==> config.mk <==
export PLATFORM = asap7
export DESIGN_NAME = multicycle_control
export DESIGN_NICKNAME = d
export VERILOG_FILES = /design/src/rtl/multicycle_control.sv
export SDC_FILE = /design/constraint.sdc
export NUM_CORES = 1
export LEC_CHECK = 0
export BUFFER_PORTS_ARGS = -buffer_cell BUFx2_ASAP7_75t_R
export CAP_MARGIN = 20
export CORE_MARGIN = 1.2
export CORE_UTILIZATION = 42
export CORNER = WC
export DETAILED_ROUTE_END_ITERATION = 8
export PLACE_DENSITY = 0.67
export SETUP_SLACK_MARGIN = 5.0
export SYNTH_ARGS = -nofsm -noshare
export SYNTH_HDL_FRONTEND = slang
export SYNTH_SLANG_ARGS = --single-unit
==> constraint.sdc <==
# times in ps, capacitances in fF
create_clock -name clk -period 1000 [get_ports clk]
set_input_delay 50 -clock clk [delete_from_list [all_inputs] [get_ports clk]]
set_output_delay 50 -clock clk [all_outputs]
set_load 2 [all_outputs]
==> src/rtl/multicycle_control.sv <==
// Main control FSM for the multicycle MIPS datapath. It drives every datapath enable and
// mux select and the 3-bit ALUOp class from the state and the opcode captured in DECODE.
module multicycle_control #(
    localparam int unsigned OP_W    = 6,
    localparam int unsigned ALUOP_W = 3,
    localparam int unsigned SEL_W   = 2
) (
    input  logic               clk,
    input  logic               reset,
    input  logic [OP_W-1:0]    Opcode,
    input  logic               MemReady,
    output logic               PCWrite,
    output logic               IorD,
    output logic               MemRead,
    output logic               MemWrite,
    output logic               IRWrite,
    output logic               RegDst,
    output logic               MemtoReg,
    output logic               RegWrite,
    output logic               ALUSrcA,
    output logic [SEL_W-1:0]   ALUSrcB,
    output logic [SEL_W-1:0]   PCSource,
    output logic [ALUOP_W-1:0] ALUOp,
    output logic               InstrDone,
    output logic               IllegalOp
);

    localparam logic [ALUOP_W-1:0] ALUOP_ADD   = 3'b100;
    localparam logic [ALUOP_W-1:0] ALUOP_ORI   = 3'b101;
    localparam logic [ALUOP_W-1:0] ALUOP_LUI   = 3'b011;
    localparam logic [ALUOP_W-1:0] ALUOP_RTYPE = 3'b111;

    localparam logic [OP_W-1:0] OP_RTYPE = 6'b000000;
    localparam logic [OP_W-1:0] OP_ADDI  = 6'b001000;
    localparam logic [OP_W-1:0] OP_ORI   = 6'b001101;
    localparam logic [OP_W-1:0] OP_LUI   = 6'b001111;
    localparam logic [OP_W-1:0] OP_LW    = 6'b100011;
    localparam logic [OP_W-1:0] OP_SW    = 6'b101011;
    localparam logic [OP_W-1:0] OP_J     = 6'b000010;

    localparam logic [SEL_W-1:0] SRCB_REG  = 2'b00;
    localparam logic [SEL_W-1:0] SRCB_FOUR = 2'b01;
    localparam logic [SEL_W-1:0] SRCB_SEXT = 2'b10;
    localparam logic [SEL_W-1:0] SRCB_ZEXT = 2'b11;

    localparam logic [SEL_W-1:0] PCSRC_ALU  = 2'b00;
    localparam logic [SEL_W-1:0] PCSRC_JUMP = 2'b10;

    typedef enum logic [3:0] {
        S_FETCH     = 4'd0,
        S_DECODE    = 4'd1,
        S_MEM_ADDR  = 4'd2,
        S_MEM_READ  = 4'd3,
        S_MEM_WB    = 4'd4,
        S_MEM_WRITE = 4'd5,
        S_R_EXEC    = 4'd6,
        S_R_WB      = 4'd7,
        S_I_EXEC    = 4'd8,
        S_I_WB      = 4'd9,
        S_JUMP      = 4'd10
    } state_e;

    state_e             state_q, state_d;
    logic [OP_W-1:0]    opcode_q, opcode_d;
    logic [SEL_W-1:0]   imm_srcb_c;
    logic [ALUOP_W-1:0] imm_aluop_c;

    always_ff @(posedge clk or negedge reset) begin
        if (!reset) begin
            state_q  <= S_FETCH;
            opcode_q <= '0;
        end else begin
            state_q  <= state_d;
            opcode_q <= opcode_d;
        end
    end

    // Immediate-type operand select and ALU class, shared by I_EXEC and I_WB.
    always_comb begin
        imm_srcb_c  = SRCB_SEXT;
        imm_aluop_c = ALUOP_ADD;
        case (opcode_q)
            OP_ORI: begin
                imm_srcb_c  = SRCB_ZEXT;
                imm_aluop_c = ALUOP_ORI;
            end
            OP_LUI: begin
                imm_srcb_c  = SRCB_ZEXT;
                imm_aluop_c = ALUOP_LUI;
            end
            default: ;
        endcase
    end

    always_comb begin
        state_d   = S_FETCH;
        opcode_d  = opcode_q;
        PCWrite   = 1'b0;
        IorD      = 1'b0;
        MemRead   = 1'b0;
        MemWrite  = 1'b0;
        IRWrite   = 1'b0;
        RegDst    = 1'b0;
        MemtoReg  = 1'b0;
        RegWrite  = 1'b0;
        ALUSrcA   = 1'b0;
        ALUSrcB   = SRCB_REG;
        PCSource  = PCSRC_ALU;
        ALUOp     = ALUOP_ADD;
        InstrDone = 1'b0;
        IllegalOp = 1'b0;

        case (state_q)
            S_FETCH: begin
                MemRead = 1'b1;
                ALUSrcB = SRCB_FOUR;
                // Reset gates the loads so MemReady cannot leak through while held in reset.
                PCWrite = MemReady & reset;
                IRWrite = MemReady & reset;
                state_d = MemReady ? S_DECODE : S_FETCH;
            end
            S_DECODE: begin
                opcode_d = Opcode;
                case (Opcode)
                    OP_LW, OP_SW:             state_d = S_MEM_ADDR;
                    OP_RTYPE:                 state_d = S_R_EXEC;
                    OP_ADDI, OP_ORI, OP_LUI:  state_d = S_I_EXEC;
                    OP_J:                     state_d = S_JUMP;
                    default: begin
                        IllegalOp = 1'b1;
                        InstrDone = 1'b1;
                        state_d   = S_FETCH;
                    end
                endcase
            end
            S_MEM_ADDR: begin
                ALUSrcA = 1'b1;
                ALUSrcB = SRCB_SEXT;
                state_d = (opcode_q == OP_SW) ? S_MEM_WRITE : S_MEM_READ;
            end
            S_MEM_READ: begin
                MemRead = 1'b1;
                IorD    = 1'b1;
                state_d = MemReady ? S_MEM_WB : S_MEM_READ;
            end
            S_MEM_WB: begin
                RegWrite  = 1'b1;
                MemtoReg  = 1'b1;
                InstrDone = 1'b1;
            end
            S_MEM_WRITE: begin
                MemWrite  = 1'b1;
                IorD      = 1'b1;
                InstrDone = MemReady;
                state_d   = MemReady ? S_FETCH : S_MEM_WRITE;
            end
            S_R_EXEC: begin
                ALUSrcA = 1'b1;
                ALUOp   = ALUOP_RTYPE;
                state_d = S_R_WB;
            end
            S_R_WB: begin
                RegWrite  = 1'b1;
                RegDst    = 1'b1;
                InstrDone = 1'b1;
            end
            S_I_EXEC: begin
                ALUSrcA = 1'b1;
                ALUSrcB = imm_srcb_c;
                ALUOp   = imm_aluop_c;
                state_d = S_I_WB;
            end
            S_I_WB: begin
                RegWrite  = 1'b1;
                ALUSrcB   = imm_srcb_c;
                ALUOp     = imm_aluop_c;
                InstrDone = 1'b1;
            end
            S_JUMP: begin
                PCWrite   = 1'b1;
                PCSource  = PCSRC_JUMP;
                InstrDone = 1'b1;
            end
            default: state_d = S_FETCH;
        endcase
    end

endmodule

==> out/qor.csv, run 1 <==
stage,metric,value,unit
run_status,status,completed,
final_layout,Multi-input gate area,7.450,sq um
final_layout,final net count,148,
sta,Rel. slew slack,50.07,%
setup_path,Critical Path End,InstrDone,
power_and_ir_drop,Pwr Total,74.85,uW
logic_synthesis,synth unique cells,33,
setup_path,CP arrival,474,ps
setup_path,crit-path max FO,13,
route,WL M2,107,um
global_routing,GR Util All Layers,5.529,%
clocking,CTS tree,done,
floorplan,row cnt,19,
final_layout,final cell utilization of the core,56.54,%
placed_design,routability cong.,0.4518,
route,final wirelength,270,um
setup_path,cell family with most CP delay,flip-flops,
setup_path,CP Cell Sequence,INVx1 -> AND2x2 -> NOR2x1 -> INVx1 -> AO221x2 -> BUFx2,
power_and_ir_drop,switch share,40.41,%
logic_synthesis,sequential share of the synthesized area,29.58,%
clocking,setup repair bufs after CTS,0,
final_layout,"commonest non-fill, non-tap cells in the layout","BUFx2 (29), INVx1 (12), AND2x2 (12)",
route,DRT iter0 DRCs,20,
route,Routed M3 length,121,um
run,max-cap violations,0,
logic_synthesis,Yosys Warn Count,1,
route,DRC errors left,0,
power_and_ir_drop,P_int,44.43,uW
logic_synthesis,asr flop ratio synth,100.0,%
global_routing,first-pass GRT wire length,441,um
setup_path,Reg2Reg Launch Point,state_q[2],
final_layout,fin cells,176,
global_routing,vias in the first global route,1020,
floorplan,Chip Height,7.923,um
clocking,"Clk Latency, worst-skew pair",59,ps
placed_design,dpl cells,171,
placed_design,dpl hpwl,217.1,um
setup_path,Crit-path slowest cell,DFFASRHQNx1,
logic_synthesis,Syn Area/Cell,0.1187,sq um
setup_path,Startpoint Class,register,
final_layout,layout overhead on the synthesized area,23.43,%
clocking,Clock H-tree levels,1,
final_layout,share of cells above drive strength 1,42.03,%
floorplan,Initial Util,45.81,%
power_and_ir_drop,Gate power share,61.2,%
clocking,# clock sinks,10,
logic_synthesis,fraction of the mapped netlist area in adder cells,0,%
floorplan,chip width,7.923,um
setup_path,crit-path most repeated cell,INVx1,
global_routing,routing usage on M3,10.10,%
power_and_ir_drop,Leak,0.1764,uW
sta,"crit path setup slack, layout",476.2,ps
placed_design,Place WS,547.0,ps
sta,worst clock skew,4.700,ps
setup_path,"Data required, critical path",950,ps
final_layout,number of fillers in the final layout,185,
clocking,cell at the root of the clock tree,BUFx2,
sta,Final period util,52.38,%
power_and_ir_drop,Power Density,4732,nW/um^2
logic_synthesis,Synth Register Bits,10,
floorplan,core area,27.98,sq um
logic_synthesis,Post-Syn Area,12.82,sq um
route,Vias,1062,
placed_design,port bufs,25,
sta,RSZ-0062 raised after global routing,no,
global_routing,M2 Track Usage GR,12.35,%
floorplan,I/O pins,27,
power_and_ir_drop,Clock power frac,11.1,%
setup_path,endpoint class of the critical path,output port,
global_routing,GR peak layer,M2,
power_and_ir_drop,worst IR drop on VDD,1.783,mV
sta,hold violation total from the final report,0,
logic_synthesis,largest family of logic cells by synthesized area,simple AND/OR/NAND/NOR gates,
final_layout,"most common cell after layout, fill and taps aside",BUFx2,
power_and_ir_drop,Seq pwr share,27.7,%
clocking,CTS buffer count,3,
route,DRT Pass-1 Iters,2,
clocking,clk buf depth,2,
route,via/cell ratio,6.034,
route,wire length per cell,1.534,um
setup_path,critical path's largest stage delay,154,ps
sta,max frequency,1909,MHz
setup_path,CP Class,register to output port,
setup_path,length in cells of the worst reg-to-reg path,4,
route,"antenna viol nets, final",0,
floorplan,die area,62.77,sq um
global_routing,GRT M4 Usage,1.981,%
final_layout,Ant. Diodes,0,
setup_path,worst setup path startpoint,state_q[1],
setup_path,RR Endpoint,opcode_q[0],
hold_path,worst min-delay path class,input port to asynchronous set/reset pin,
setup_path,Reg2Reg Setup Slack,584,ps
sta,Final Setup Violations,0,
final_layout,Sequential cell area,3.791,sq um
sta,minimum clock period,523.8,ps
clocking,"Reg clk slew, reported paths",32,ps
global_routing,gr ovfl total,0,
logic_synthesis,Synth Instances,108,
sta,"Slew Viols, Final",0,
sta,TNS Setup,0,ps
setup_path,Buf/Inv on CP,3,
logic_synthesis,XOR/XNOR Fraction of Synth Area,1.251,%
route,routed wl M4,23,um
logic_synthesis,synthesized-area fraction occupied by and/or/nand/nor cells,35.49,%
logic_synthesis,Compound-Gate Fraction of Synth Area,21.39,%
logic_synthesis,Synth Flop Type,DFFASRHQNx1,
sta,worst slew pin tran,159.8,ps
setup_path,critical path depth,6,
power_and_ir_drop,switching power total,30.25,uW
global_routing,pin count of the biggest net entering global routing,14,
cells in the mapped netlist (2+ instances only):
master / instances / area share [%]
OA21x2: 3 / 2.4
AO21x1: 9 / 6.1
BUFx2: 4 / 2.3
AND3x4: 2 / 3.2
AND2x2: 12 / 8.2
NAND2x1: 5 / 3.4
BUFx3: 4 / 2.7
DFFASRHQNx1: 10 / 30
INVx1: 12 / 4.1
OR3x1: 4 / 2.7
AND3x1: 8 / 5.5
NOR2x1: 2 / 1.4
OAI21x1: 3 / 2.7
INVx2: 3 / 1.4
AND4x1: 2 / 1.6
AO32x1: 3 / 2.7
OR4x1: 6 / 4.8
registers in the layout, indices dropped and copies added, names as in the netlist:
register	cells
state_q	4
opcode_q	6
metal layers:
layer  part of all wire [%]  vias up
M1                        -      421
M2                       40      562
M3                       45       61
M4                      8.5       18
M5                      6.3        0
M6                        0        0
M7                        0        -
per-stage QoR:
stage	cell area (sq um)	hold slack [ps]
floorplan	13.21	21.75
detailed placement	15.35	60.38
CTS	15.82	10.92
global route	15.82	9.845
global placement	15.35	60.48
finish	15.82	10.86
worst min path at each step:
stage,start,to,slack [ps],depth (start not counted)
floorplan,reset,opcode_q[0],22,0
global placement,reset,opcode_q[5],60,1
detailed placement,reset,opcode_q[5],60,1
CTS,reset,opcode_q[5],11,2
global route,reset,opcode_q[5],10,2
finish,reset,opcode_q[5],11,2
kinds of logic (layout without fill, tap and decap cells):
kind of cell              count (synthesis)  in the layout
DFF                                      10             10
xor gates and xnor gates                  1              1
other                                     2             11
and+or+nand+nor                          46             46
buffers and inverters                    24             45
AOI/OAI and AO/OA                        25             25
cell type report:
class | instances | share of cell area [%]
Inverter | 15 | 4.424
Tie cell | 11 | 3.041
Clock buffer | 4 | 2.488
Sequential cell | 10 | 23.96
Tap cell | 38 | 7.005
Timing Repair Buffer | 26 | 11.98
Multi-Input combinational cell | 72 | 47.10
power groups by stage:
| stage | Sequential, uW | Combinational (uW) | Clock (uW) |
|---|---|---|---|
| floorplan | 17.7 | 42.3 | 0 |
| global placement | 20.9 | 45.9 | 0 |
| detailed placement | 21.0 | 46.0 | 0 |
| CTS | 20.7 | 46.2 | 8.37 |
| global route | 21.3 | 48.6 | 8.74 |
| finish | 20.7 | 45.8 | 8.28 |
timing repair:
item | CTS | global route
hold endpoints to repair | 10 | 0
gates resized for setup | 0 | 0
hold buffers | 1 | 0
No activity file was read; power rests on OpenSTA's default activity.
==> run 2, diff against run 1 <==
ABC_AREA = 1   (was not set)
CORE_ASPECT_RATIO = 2   (was not set)
PLACE_DENSITY = 0.68   (was 0.67)
clock period = 453 ps   (was 1000 ps; I/O delays follow)
==> out/qor.csv, run 2 <==
stage,metric,value,unit
logic_synthesis,top-count cell post-synth,NOR2x1,
setup_path,Startpoint Class,register,
clocking,clk buf depth,2,
clocking,post_cts resized,0,
clocking,# clock sinks,10,
route,"antenna viol nets, final",0,
final_layout,"commonest non-fill, non-tap cells in the layout","BUFx2 (34), NOR2x1 (22), NAND2x1 (18)",
logic_synthesis,Synth area leader,DFFASRHQNx1,
setup_path,critical path's largest stage delay,133,ps
logic_synthesis,top post-synthesis cells by area,"DFFASRHQNx1 (25%), NOR2x1 (13%), NAND2x1 (11%)",
clocking,"Reg clk slew, reported paths",29,ps
final_layout,largest register by flop count,opcode_q,
route,WL M2,81,um
floorplan,chip width,6.607,um
logic_synthesis,Yosys Warn Count,1,
sta,TNS Setup,0,ps
setup_path,endpoint class of the critical path,output port,
sta,max frequency,2351,MHz
final_layout,fin area,19.06,sq um
logic_synthesis,asr flop ratio synth,100.0,%
floorplan,I/O pins,27,
sta,worst clock skew,5.130,ps
floorplan,die area,71.45,sq um
sta,worst slew pin tran,106.5,ps
sta,RSZ-0062 raised after global routing,no,
floorplan,Initial Util,44.16,%
setup_path,CP Class,register to output port,
route,via/cell ratio,4.699,
sta,Final Setup Violations,0,
logic_synthesis,Synth Instances,125,
floorplan,row cnt,30,
final_layout,layout overhead on the synthesized area,28.13,%
clocking,CTS tree,done,
global_routing,gr ovfl total,0,
sta,Final period util,93.91,%
placed_design,dpl cells,214,
floorplan,core area,33.68,sq um
run,max-cap violations,0,
route,DRC errors left,0,
clocking,CTS buffer count,3,
setup_path,"Data required, critical path",430,ps
setup_path,Crit-path slowest cell,DFFASRHQNx1,
logic_synthesis,Post-synth top cells,"NOR2x1 (22), NAND2x1 (18), INVx1 (15)",
final_layout,final net count,177,
global_routing,pin count of the biggest net entering global routing,15,
route,Vias,1062,
power_and_ir_drop,Leak,0.2080,uW
final_layout,fin cells,226,
sta,"Slew Viols, Final",0,
final_layout,share of cells above drive strength 1,35.54,%
clocking,"Clk Latency, worst-skew pair",57,ps
placed_design,port bufs,25,
logic_synthesis,synth unique cells,28,
sta,hold violation total from the final report,0,
power_and_ir_drop,worst IR drop on VDD,1.962,mV
logic_synthesis,sequential share of the synthesized area,25.49,%
setup_path,CP arrival,403,ps
placed_design,dpl cell area,18.08,sq um
route,wire length per cell,1.226,um
route,DRT iter0 DRCs,14,
final_layout,final cell utilization of the core,56.58,%
power_and_ir_drop,Power Density,7262,nW/um^2
floorplan,Chip Height,10.81,um
logic_synthesis,Synth Flop Type,DFFASRHQNx1,
clocking,cell at the root of the clock tree,BUFx2,
global_routing,vias in the first global route,1110,
setup_path,crit-path most repeated cell,OAI21x1,
final_layout,Largest regs,"opcode_q: 6 flops, state_q: 4 flops",
final_layout,max reg flops,6,
hold_path,worst min-delay path class,input port to register,
run_status,status,completed,
placed_design,routability cong.,0.4924,
clocking,Clock H-tree levels,1,
sta,Rel. slew slack,66.73,%
route,Routed M3 length,163,um
placed_design,dpl hpwl,248.6,um
sta,minimum clock period,425.4,ps
route,routed wl M4,20,um
setup_path,crit-path max FO,14,
global_routing,GR Util All Layers,5.150,%
setup_path,CP Cell Sequence,INVx3 -> NAND2x2 -> NOR2x2 -> OAI21x1 -> OAI21x1 -> BUFx2,
logic_synthesis,Synth Register Bits,10,
route,final wirelength,277,um
final_layout,number of fillers in the final layout,209,
final_layout,Ant. Diodes,0,
logic_synthesis,Syn Area/Cell,0.1190,sq um
logic_synthesis,Post-Syn Area,14.87,sq um
final_layout,"most common cell after layout, fill and taps aside",BUFx2,
logic_synthesis,Yosys top cell area share,25.49,%
route,DRT Pass-1 Iters,2,
global_routing,first-pass GRT wire length,455,um
[run 2: cell count changes in the layout (fill, tap and decap cells not counted), sizes merged, moves of 3 or more]
cell	previous run	this run
OR3	4	0
INV	15	21
NAND3	0	4
AND2	13	5
AO32	3	0
NOR2	2	24
AND3	11	4
OR4	6	0
OAI21	3	11
NAND2	5	22
BUF	30	37
[run 2: path summary, 6_finish.rpt]
path,from,to,slack [ps],cells past startpoint
max in group asynchronous,reset,state_q[2],408,3
setup / recovery,state_q[0],InstrDone,28,6
min in group asynchronous,reset,opcode_q[2],19,3
hold / removal,Opcode[4],opcode_q[4],5,2
setup reg to reg,state_q[0],state_q[1],120,5
hold reg to reg,opcode_q[1],opcode_q[1],100,1
[run 2: cells by family (layout without fill, tap and decap cells)]
group / after synthesis / count (layout) / share of synthesized area [%]
AND/OR/NAND/NOR: 63 / 63 / 44.12
other: 2 / 11 / 0.5882
AO/OA/AOI/OAI: 24 / 24 / 17.45
buffers and inverters: 26 / 58 / 12.35
flip-flops: 10 / 10 / 25.49
[run 2: area by class of cell]
| type | count | area (sq um) | share of cell area [%] |
|---|---|---|---|
| clock buffer | 3 | 0.2187 | 1.148 |
| timing repair buffer | 34 | 2.581 | 13.54 |
| multi-input combinational | 87 | 9.156 | 48.05 |
| tie | 11 | 0.4811 | 2.525 |
| tap | 60 | 1.750 | 9.181 |
| sequential | 10 | 3.791 | 19.89 |
| inverter | 21 | 1.079 | 5.662 |
[run 2: critical path: cells and delay by family (launching register included)]
kind | cells | cell delay [ps]
buf+inv | 2 | 66
simple gates | 2 | 82
flops | 1 | 133
compound gates | 2 | 64
[run 2: routing by layer]
metal  track usage [%]  part of all wire [%]
M3               12.64                    59
M4               1.684                   7.2
M6                   0                     0
M5               2.148                   4.0
M7                   0                     0
M2               8.079                    29
[run 2: repair_timing]
item / in CTS / in global routing
setup buffers: 0 / 4
setup endpoints to repair: 0 / 2
hold buffers: 3 / 2
endpoints found under the hold margin: 11 / 2
[run 2: where the power goes]
group	switching [uW]	internal, uW	total, uW
Sequential	9.02	30.4	39.4
Clock	6.21	5.29	11.5
Combinational	49.7	37.5	87.4
Total	65.0	73.2	138
[run 2: per-stage QoR]
step,hold slack [ps],setup WS (ps),total power (uW)
after floorplan,-5.598,123.5,114.5
after global placement,33.64,82.97,124.5
after detailed placement,34.23,79.33,125.1
after CTS,0.4181,12.91,137.1
after global routing,1.990,4.655,144.9
final,4.974,27.58,138.4
==> run 3, diff against run 2 <==
CORE_UTILIZATION = 30   (was 42)
PLACE_DENSITY = not set   (was 0.68)
==> out/qor.csv, run 3 (same netlist as run 2, synthesis figures left out) <==
stage,metric,value,unit
final_layout,layout overhead on the synthesized area,32.06,%
power_and_ir_drop,Power Density,7457,nW/um^2
sta,worst slew pin tran,100.3,ps
setup_path,Startpoint Class,register,
route,top sig layer,M5,
floorplan,die area,91.16,sq um
sta,Hold WS,2.494,ps
final_layout,max reg flops,6,
setup_path,critical path's largest stage delay,130,ps
final_layout,final net count,177,
floorplan,Initial Util,31.14,%
sta,"crit path setup slack, layout",25.42,ps
final_layout,Largest regs,"opcode_q: 6 flops, state_q: 4 flops",
route,Vias,1053,
power_and_ir_drop,worst IR drop on VDD,2.528,mV
placed_design,Place WS,77.09,ps
global_routing,gr ovfl total,0,
setup_path,Reg2Reg Setup Slack,125,ps
setup_path,cell family with most CP delay,flip-flops,
placed_design,dpl hpwl,259,um
final_layout,number of fillers in the final layout,287,
route,DRC errors left,0,
run,max-cap violations,0,
placed_design,routability cong.,0.4912,
route,wire length per cell,1.209,um
sta,worst clock skew,3.723,ps
route,Routed M3 length,169,um
hold_path,hold_sp,Opcode[4],
hold_path,hold depth,2,
setup_path,Crit-path slowest cell,DFFASRHQNx1,
run_status,status,completed,
clocking,CTS buffer count,3,
clocking,# clock sinks,10,
final_layout,"commonest non-fill, non-tap cells in the layout","BUFx2 (34), NOR2x1 (22), NAND2x1 (18)",
setup_path,"Data required, critical path",430,ps
setup_path,endpoint class of the critical path,output port,
sta,Final period util,94.39,%
setup_path,Reg2Reg Launch Point,state_q[2],
floorplan,chip width,7.378,um
route,routed wl M4,24,um
global_routing,first-pass GRT wire length,470,um
sta,hold violation total from the final report,0,
sta,RSZ-0062 raised after global routing,no,
route,via/cell ratio,4.406,
final_layout,"most common cell after layout, fill and taps aside",BUFx2,
power_and_ir_drop,Leak,0.2120,uW
clocking,cell at the root of the clock tree,BUFx2,
setup_path,length in cells of the worst reg-to-reg path,4,
route,"antenna viol nets, final",0,
hold_path,worst min-delay path class,input port to register,
sta,"Slew Viols, Final",0,
floorplan,core area,47.76,sq um
final_layout,largest register by flop count,opcode_q,
sta,Rel. slew slack,68.66,%
clocking,"Clk Latency, worst-skew pair",58,ps
global_routing,vias in the first global route,1097,
clocking,"Reg clk slew, reported paths",31,ps
setup_path,CP Class,register to output port,
sta,TNS Setup,0,ps
hold_path,hold-critical path endpoint,opcode_q[4],
setup_path,critical path depth,7,
clocking,post_cts resized,0,
floorplan,row cnt,36,
setup_path,CP Cell Sequence,INVx2 -> NOR2x1 -> NAND2x1 -> OAI21x1 -> NOR2x1 -> OAI21x1 -> BUFx2,
setup_path,crit-path max FO,5,
clocking,CTS tree,done,
final_layout,Ant. Diodes,0,
sta,Final Setup Violations,0,
final_layout,share of cells above drive strength 1,35.93,%
sta,minimum clock period,427.6,ps
route,DRT Pass-1 Iters,2,
placed_design,port bufs,25,
global_routing,GR Util All Layers,4.113,%
floorplan,Chip Height,12.36,um
clocking,clk buf depth,2,
floorplan,I/O pins,27,
route,WL M2,86,um
setup_path,CP arrival,405,ps
global_routing,pin count of the biggest net entering global routing,15,
sta,max frequency,2339,MHz
clocking,Clock H-tree levels,1,
route,DRT iter0 DRCs,2,
setup_path,RR Endpoint,opcode_q[4],
route,final wirelength,289,um
setup_path,Buf/Inv on CP,2,
run 3: changes by cell type in the layout (fill, tap and decap cells not counted):
cell    change
BUFx6f      +1
BUFx8       +1
BUFx3       -1
run 3: layout make-up:
cell class                      count  area (sq um)  share of cell area, %
Timing Repair Buffer               34         2.639                  13.44
Sequential cell                    10         3.791                  19.30
Tie cell                           11        0.4811                  2.450
Inverter                           21         1.079                  5.494
Multi-Input combinational cell     87         9.156                  46.62
Tap cell                           72         2.100                  10.69
Clock buffer                        4        0.3937                  2.004
run 3: worst max path at each step:
stage | endpoint | slack [ps] | startpoint
finish | InstrDone | 25 | state_q[2]
global route | InstrDone | 7 | state_q[2]
CTS | IllegalOp | 6 | state_q[1]
detailed placement | IllegalOp | 77 | state_q[1]
global placement | IllegalOp | 82 | state_q[1]
floorplan | opcode_q[4] | 123 | state_q[3]
run 3: report_power, final:
part / total, uW / leakage, uW / switching (uW) / internal (uW)
combinational: 91.0 / 0.184 / 51.6 / 39.2
clock: 18.3 / 0.00613 / 7.22 / 11.0
sequential: 37.2 / 0.0223 / 6.80 / 30.4
run 3: stage by stage:
step / utilization (%) / cell area [sq um] / cells / power, uW
floorplan: - / 15.27 / 134 / 114.5
global placement: 38.58 / 18.43 / 226 / 124.3
detailed placement: 38.58 / 18.43 / 226 / 125.2
CTS: 40.17 / 19.19 / 235 / 143.9
global route: 41.12 / 19.64 / 239 / 153.5
finish: 41.12 / 19.64 / 239 / 146.5
run 3: layer usage:
metal | up-vias | track usage (%)
M1 | 454 | -
M2 | 543 | 6.701
M7 | - | 0
M3 | 43 | 9.892
M5 | 0 | 1.356
M6 | 0 | 0
M4 | 13 | 1.627
run 3: timing repair:
item / 4_1_cts / 5_1_grt
endpoints found under the hold margin: 13 / 0
hold buffers: 5 / 0
setup buffers: 0 / 4
endpoints found under the setup margin: 0 / 3
